**src/rtl/mac_table_ctrl.sv**
```systemverilog
// MAC learning table with lookup/learn arbitration, round-robin victim replacement,
// periodic aging sweeps and a full-table flush.
module mac_table_ctrl #(
  parameter int NUM_ENTRIES = 16,
  parameter int IDX_BITS    = 4,
  parameter int PORT_WIDTH  = 16
) (
  input  logic                  clk,
  input  logic                  reset,
  input  logic                  lookup_req,
  input  logic [47:0]           lookup_mac,
  output logic                  lookup_ack,
  output logic                  lookup_hit,
  output logic [PORT_WIDTH-1:0] lookup_port,
  input  logic                  learn_req,
  input  logic [47:0]           learn_mac,
  input  logic [PORT_WIDTH-1:0] learn_port,
  output logic                  learn_ack,
  input  logic                  age_tick,
  input  logic                  flush,
  output logic [IDX_BITS:0]     entries_used,
  output logic                  busy
);

  typedef enum logic [2:0] {
    S_IDLE, S_LOOKUP, S_LEARN, S_AGE, S_FLUSH, S_DONE
  } state_t;

  state_t state_reg, state_next;
  logic   op_learn_reg, op_learn_next;
  logic   last_grant_learn_reg, last_grant_learn_next;
  logic   flush_pend_reg, age_pend_reg;
  logic   start_age, start_flush;

  logic [IDX_BITS-1:0]   age_idx_reg;
  logic [IDX_BITS-1:0]   victim_ptr_reg;
  logic [IDX_BITS:0]     used_reg;
  logic                  hit_reg;
  logic [PORT_WIDTH-1:0] hit_port_reg;

  logic [NUM_ENTRIES-1:0] valid_reg;
  logic [NUM_ENTRIES-1:0] age_reg;
  logic [47:0]            mac_reg  [NUM_ENTRIES];
  logic [PORT_WIDTH-1:0]  port_reg [NUM_ENTRIES];

  logic [NUM_ENTRIES-1:0] lookup_match, learn_match;
  logic [IDX_BITS-1:0]    lookup_idx, learn_idx, free_idx;
  logic                   grant_learn;

  genvar gi;
  generate
    for (gi = 0; gi < NUM_ENTRIES; gi++) begin : g_cmp
      assign lookup_match[gi] = valid_reg[gi] && (mac_reg[gi] == lookup_mac);
      assign learn_match[gi]  = valid_reg[gi] && (mac_reg[gi] == learn_mac);
    end
  endgenerate

  // Scan downwards so the lowest matching / free index is the one left standing.
  always_comb begin
    lookup_idx = '0;
    learn_idx  = '0;
    free_idx   = '0;
    for (int i = NUM_ENTRIES - 1; i >= 0; i--) begin
      if (lookup_match[i]) lookup_idx = IDX_BITS'(i);
      if (learn_match[i])  learn_idx  = IDX_BITS'(i);
      if (!valid_reg[i])   free_idx   = IDX_BITS'(i);
    end
  end

  assign grant_learn = (lookup_req && learn_req) ? !last_grant_learn_reg : learn_req;

  always_comb begin
    state_next            = state_reg;
    op_learn_next         = op_learn_reg;
    last_grant_learn_next = last_grant_learn_reg;
    start_age             = 1'b0;
    start_flush           = 1'b0;
    case (state_reg)
      S_IDLE: begin
        if (flush_pend_reg) begin
          state_next  = S_FLUSH;
          start_flush = 1'b1;
        end else if (lookup_req || learn_req) begin
          op_learn_next         = grant_learn;
          last_grant_learn_next = grant_learn;
          state_next            = grant_learn ? S_LEARN : S_LOOKUP;
        end else if (age_pend_reg) begin
          state_next = S_AGE;
          start_age  = 1'b1;
        end
      end
      S_LOOKUP, S_LEARN: state_next = S_DONE;
      S_AGE:   if (age_idx_reg == IDX_BITS'(NUM_ENTRIES - 1)) state_next = S_IDLE;
      S_FLUSH: state_next = S_IDLE;
      S_DONE:  state_next = S_IDLE;
      default: state_next = S_IDLE;
    endcase
  end

  always_ff @(posedge clk) begin
    if (reset) begin
      state_reg            <= S_IDLE;
      op_learn_reg         <= 1'b0;
      last_grant_learn_reg <= 1'b1;
      flush_pend_reg       <= 1'b0;
      age_pend_reg         <= 1'b0;
    end else begin
      state_reg            <= state_next;
      op_learn_reg         <= op_learn_next;
      last_grant_learn_reg <= last_grant_learn_next;
      // A pulse landing on the serving cycle survives, so it is not lost.
      flush_pend_reg       <= flush || (flush_pend_reg && !start_flush);
      age_pend_reg         <= age_tick || (age_pend_reg && !start_age);
    end
  end

  always_ff @(posedge clk) begin
    if (reset) begin
      valid_reg      <= '0;
      age_reg        <= '0;
      used_reg       <= '0;
      victim_ptr_reg <= '0;
      age_idx_reg    <= '0;
      hit_reg        <= 1'b0;
      hit_port_reg   <= '0;
    end else begin
      case (state_reg)
        S_IDLE: age_idx_reg <= '0;
        S_LOOKUP: begin
          hit_reg      <= |lookup_match;
          hit_port_reg <= (|lookup_match) ? port_reg[lookup_idx] : '0;
        end
        S_LEARN: begin
          if (!learn_mac[40]) begin
            if (|learn_match) begin
              port_reg[learn_idx] <= learn_port;
              age_reg[learn_idx]  <= 1'b1;
            end else if (!(&valid_reg)) begin
              valid_reg[free_idx] <= 1'b1;
              mac_reg[free_idx]   <= learn_mac;
              port_reg[free_idx]  <= learn_port;
              age_reg[free_idx]   <= 1'b1;
              used_reg            <= used_reg + 1'b1;
            end else begin
              mac_reg[victim_ptr_reg]  <= learn_mac;
              port_reg[victim_ptr_reg] <= learn_port;
              age_reg[victim_ptr_reg]  <= 1'b1;
              victim_ptr_reg           <= victim_ptr_reg + 1'b1;
            end
          end
        end
        S_AGE: begin
          if (valid_reg[age_idx_reg]) begin
            if (!age_reg[age_idx_reg]) begin
              valid_reg[age_idx_reg] <= 1'b0;
              used_reg               <= used_reg - 1'b1;
            end else begin
              age_reg[age_idx_reg] <= 1'b0;
            end
          end
          age_idx_reg <= age_idx_reg + 1'b1;
        end
        S_FLUSH: begin
          valid_reg      <= '0;
          used_reg       <= '0;
          victim_ptr_reg <= '0;
        end
        default: ;
      endcase
    end
  end

  assign lookup_ack   = (state_reg == S_DONE) && !op_learn_reg;
  assign learn_ack    = (state_reg == S_DONE) && op_learn_reg;
  assign lookup_hit   = hit_reg;
  assign lookup_port  = hit_port_reg;
  assign entries_used = used_reg;
  assign busy         = (state_reg != S_IDLE);

endmodule
```
**config.mk**
```make
export PLATFORM = ihp-sg13g2
export DESIGN_NAME = mac_table_ctrl
export DESIGN_NICKNAME = d
export VERILOG_FILES = /design/src/rtl/mac_table_ctrl.sv
export SDC_FILE = /design/constraint.sdc
export NUM_CORES = 2
export LEC_CHECK = 0
export BUFFER_PORTS_ARGS = -buffer_cell sg13g2_buf_2
export CELL_PAD_IN_SITES_DETAIL_PLACEMENT = 1
export CELL_PAD_IN_SITES_GLOBAL_PLACEMENT = 1
export CORE_ASPECT_RATIO = 0.6
export CORE_MARGIN = 17
export CORE_UTILIZATION = 57
export CTS_CLUSTER_SIZE = 5
export DETAILED_ROUTE_END_ITERATION = 6
export GPL_TIMING_DRIVEN = 0
export PLACE_DENSITY_LB_ADDON = 0.1
export RECOVER_POWER = 100
export REMOVE_ABC_BUFFERS = 1
export SYNTH_ARGS = -nofsm -noshare
export SYNTH_HDL_FRONTEND = slang
export SYNTH_SLANG_ARGS = --single-unit
```
**constraint.sdc**
```tcl
create_clock -name clk -period 7.4 [get_ports clk]
set_input_delay 1.85 -clock clk [delete_from_list [all_inputs] [get_ports clk]]
set_output_delay 1.85 -clock clk [all_outputs]
set_load 0.005 [all_outputs]
```
Word level (Yosys, flattened, before mapping). Memories as Yosys holds them, arrays and structs flattened. Cells that the tools add are included.

Add/subtract/negate cells: 4. Order comparisons: 8. Equality and inequality tests: 47. Multiplexer cells: 123. Bitwise operators: 8. Reductions and logical operators: 66.

Operator list (count): == test 48 bit (32); two-way mux 4 bit (54); two-way mux 16 bit (13); bitwise OR 16 bit (4); OR reduction 16 bit (4); two-way mux 48 bit (1); one-hot mux 16 bit (3 select lines) (1); OR reduction 48 bit (1); logical AND 1 bit (41); two-way mux 1 bit (33); AND 16 bit (2); one-hot mux 16 bit (2 select lines) (1); two-way mux 5 bit (5); < comparator 4 x 5 -> 1 bit (second input constant) (4); demux 1 bit (select 4 bit) (4); >= comparator 4 x 1 -> 1 bit (second input constant) (4); inequality test 2 bit (second input constant) (8); inverter 16 bit (1); one-hot mux 4 bit (2 select lines) (2); AND reduction 16 bit (1); one-hot mux 5 bit (3 select lines) (1); two-way mux 3 bit (4); one-hot mux 3 bit (3 select lines) (1); adder 4 x 1 -> 4 bit (second input constant) (2); 20 further kinds (32).

Bits in registers: 69. RAM bits: 1024. Memories kept: 2.

Memories: mac_reg (words 16, bits a word 48, rd ports 16, clocked after memory_dff 0, wr ports 1, RTL line 43) `logic [47:0] mac_reg [NUM_ENTRIES];`; port_reg (words 16, bits a word 16, rd ports 1, clocked after memory_dff 0, wr ports 1, RTL line 44) `logic [PORT_WIDTH-1:0] port_reg [NUM_ENTRIES];`.

Longest topological paths before layout.
Depth in word-level cells: 26. Mapped depth: 21. Mapped depth without buffers: 13.

Worst setup path before layout. Ideal clock, no wire load.

Path kind: input to register. Start point: input learn_mac[12]. End point: memory port_reg[13][10]. Library setup time: 0.122 ns. Arrival: 3.875 ns. Setup slack: 3.403 ns. Stages: 20. Buffers on the path: 7. Path through: buf_8 buf_16 xnor2_1 nand4_1 nor4_2 nand4_1 or4_1 buf_4 nand2_2 o21ai_1 a221oi_1 o21ai_1 o21ai_1 buf_4 or2_1 buf_4 or2_1 buf_8 buf_16 mux2_1.

Word-level cells in the longest chain between the ends: 20.

RTL lines: start, declared (RTL line 16) `input logic [47:0] learn_mac,`; == test 48 bit (RTL line 54) `assign learn_match[gi] = valid_reg[gi] && (mac_reg[gi] == learn_mac);`; logical AND 1 bit (RTL line 54); two-way mux 4 bit (16 in series) (RTL line 65) `if (learn_match[i]) learn_idx = IDX_BITS'(i);`; two-way mux 4 bit (no line) (2 in series); end, declared (RTL line 44).

Several ways; a longest one is shown, not always the timed one.

Worst setup path in the final report.
Start point: input learn_mac[6]. End point: memory mac_reg[7][25].

Word-level cells in the longest chain between the ends: 10.

RTL lines: == test 48 bit (RTL line 54); logical AND 1 bit (RTL line 54); OR reduction 16 bit (*) (RTL line 135) `if (|learn_match) begin`; two-way mux 1 bit (RTL line 135); two-way mux 1 bit (RTL line 134) `if (!learn_mac[40]) begin`; two-way mux 1 bit (RTL line 127) `case (state_reg)`; two-way mux 1 bit (RTL line 118) `if (reset) begin`; two-way mux 1 bit (not written as such) (RTL line 145) `mac_reg[victim_ptr_reg] <= learn_mac;`; OR reduction 48 bit (no line); two-way mux 4 bit (no line) / two-way mux 1 bit (equally long branches); end, declared (RTL line 43).

Every way passes the cells marked *; elsewhere a longest branch is shown, timed or not.

==> impl_metrics.json <==
{
  "nWellTaps": 0,
  "die_y_um": 403,
  "gp_congestion": 0.575,
  "io_buffers": 142,
  "vias": 63000,
  "synth_seq_area_share": 0.415,
  "synthCells": 7165,
  "cts_tree": "done",
  "hold_viol": 0,
  "fin_ws_ns": -0.311,
  "die_w_um": 648,
  "clock-root-buffer": "buf_16",
  "synth.most_common_cell": "dfrbpq_1",
  "vdd_drop_max_v": 0.00566,
  "grt_pass1_wl_mm": 646,
  "area_delta_synth_final_pct": 11.6,
  "finalCritPeriodShare": 1.04,
  "fin_area_um2": 144000,
  "hpwlAfterDp_mm": 381,
  "finalPower_mw": 17.9,
  "synth_commonest_cells": "1093 x dfrbpq_1, 1020 x mux2_1, 815 x xor2_1, 489 x buf_1, 382 x nor4_1",
  "clk_pin_slew_ns": 0.02,
  "synthTopCellsByArea": "dfrbpq_1 41%, mux2_1 14%, xor2_1 9.2%",
  "rsz0062_at_grt": "false",
  "nets": 8547,
  "arrival_ns": 8.04,
  "end_kind": "flip-flop",
  "finClkSkew_ns": 0.0370,
  "cts_resized": 0,
  "drt_iter0_markers": 6715,
  "io_pins": 143,
  "crit_type": "in2reg",
  "slew_viol_final": 0,
  "cts_hold_buf": 0,
  "clk_latency_ns": 0.46,
  "initial_core_util": 0.573,
  "drc": 0,
  "yosysUniqueCellTypes": 39,
  "crit_fanout": 8,
  "start_kind": "input pin",
  "cap_violations": 0,
  "post-place-ws_ns": -0.323,
  "worstHoldPathType": "reg2reg",
  "syn_avg_cell_area_um2": 18.0,
  "gr-usage-all-layers": 0.236,
  "finalCriticalPeriod_ns": 7.71,
  "numCtsBuffers": 268,
  "routed_wl_mm": 493,
  "wl_per_cell_um": 58.4,
  "overflow": 0,
  "cts_sinks": 1093,
  "first_pass_iters": 5,
  "required_ns": 7.72,
  "cts_buffer_depth": 4,
  "syn_area_um2": 129000,
  "relSlewSlack": 0.503,
  "yosys.area.top_type": "dfrbpq_1",
  "vias_per_cell": 7.45,
  "grt_pass1_vias": 61100,
  "antenna_found_initial": 13,
  "leakagePower_nw": 5140,
  "fp.coreArea_um2": 225000,
  "cts.htree.levels": 5,
  "ys_ff_latch": 1093,
  "drv_fanout": 1,
  "p_per_area_nw_per_um2": 124,
  "grt_max_degree": 17,
  "die_area_um2": 261000,
  "setup_viol": 165,
  "synth_top_area_share": 0.415,
  "drive_above_1_share": 0.0523,
  "violations": "fanout limit, setup timing",
  "largest_reg_flops": 768,
  "place_area_um2": 132000,
  "postCtsSetupBuffers": 0,
  "status": "finished, violations left",
  "worst_slew_pin_slew_ns": 1.25,
  "antenna_left": 0,
  "fmax_mhz": 130,
  "rows": 97,
  "synthFlopType": "dfrbpq_1",
  "synth_warnings": 1
}
## layer usage
metal   GRT usage  vias up  wire, um
Metal5     0.0405        -     26700
Metal4     0.0428      782     51000
Metal3      0.411     4781    234000
Metal2      0.455    30700    182000
Metal1          -    26800         -
## cell type report
cell class / instances / area [um^2]
sequential: 1093 / 53500
timing repair buffer: 850 / 6380
inverter: 238 / 1340
antenna: 16 / 87.1
fill: 13700 / 81100
clock inverter: 1 / 7.26
clock buffer: 273 / 12400
tie: 1093 / 7930
multi-input combinational: 4885 / 62300
## stage by stage
stage                     hold WS [ns]  setup TNS (ns)  utilization  instances
after floorplan                  0.280               0            -       7309
after CTS                        0.311               0        0.640       8433
after detailed placement         0.303          -12.10        0.585       8159
after global placement           0.295         -619.90        0.562       7451
after global routing             0.321               0        0.639       8439
final                            0.308          -16.19        0.640       8449
## worst paths after layout
check	from	endpoint	slack, ns	depth (start not counted)
setup reg to reg	valid_reg[10]	mac_reg[7][25]	2.20	16
hold / removal	mac_reg[10][40]	mac_reg[10][40]	0.31	1
hold reg to reg	mac_reg[10][40]	mac_reg[10][40]	0.31	1
setup / recovery	learn_mac[6]	mac_reg[7][25]	-0.31	22
## logic make-up (layout without fill, tap and decap cells)
family	after synthesis	in the layout	share of synthesized area
xor+xnor	1180	1180	0.133
compound gates	522	522	0.0408
buf+inv	1186	1362	0.102
flops	1093	1093	0.415
mux	1047	1047	0.151
simple gates	2136	2136	0.158
other cells	1	1109	0.0000562
## placed cells by master, fill, tap and decap left out, types with 148 or more instances in the layout
master	synthesis	layout
dfrbpq_1	1093	1093
inv_1	216	216
nand4_1	263	263
nor4_1	382	383
tiehi	1	1093
nor2_1	147	148
mux2_1	1020	1020
o21ai_1	198	198
xnor2_1	365	365
buf_16	17	273
nand2b_1	199	201
xor2_1	815	815
nor2b_1	361	361
nand2_1	307	308
buf_1	489	736
a22oi_1	171	171
## where the power goes
group | total (mW) | internal [mW] | switching [mW]
logic | 1.65 | 0.536 | 1.11
registers | 8.50 | 8.32 | 0.180
clock network | 7.73 | 5.35 | 2.37
total | 17.9 | 14.2 | 3.67
## critical path, cell delays in order
cell,delay [ns]
buf_2,0.08
buf_1,0.41
buf_1,0.48
buf_1,0.27
inv_2,0.13
buf_1,0.47
a21oi_1,0.15
nand2_1,0.10
nor4_1,0.26
nand4_1,0.96
nand3_1,0.38
or3_1,0.28
buf_1,0.24
nor4_2,0.09
and2_1,0.11
o21ai_1,0.39
nor2_2,0.28
buf_1,0.26
buf_1,0.19
buf_1,0.19
buf_1,0.23
mux2_1,0.19
Note: power is estimated with default switching activity, not from simulation.
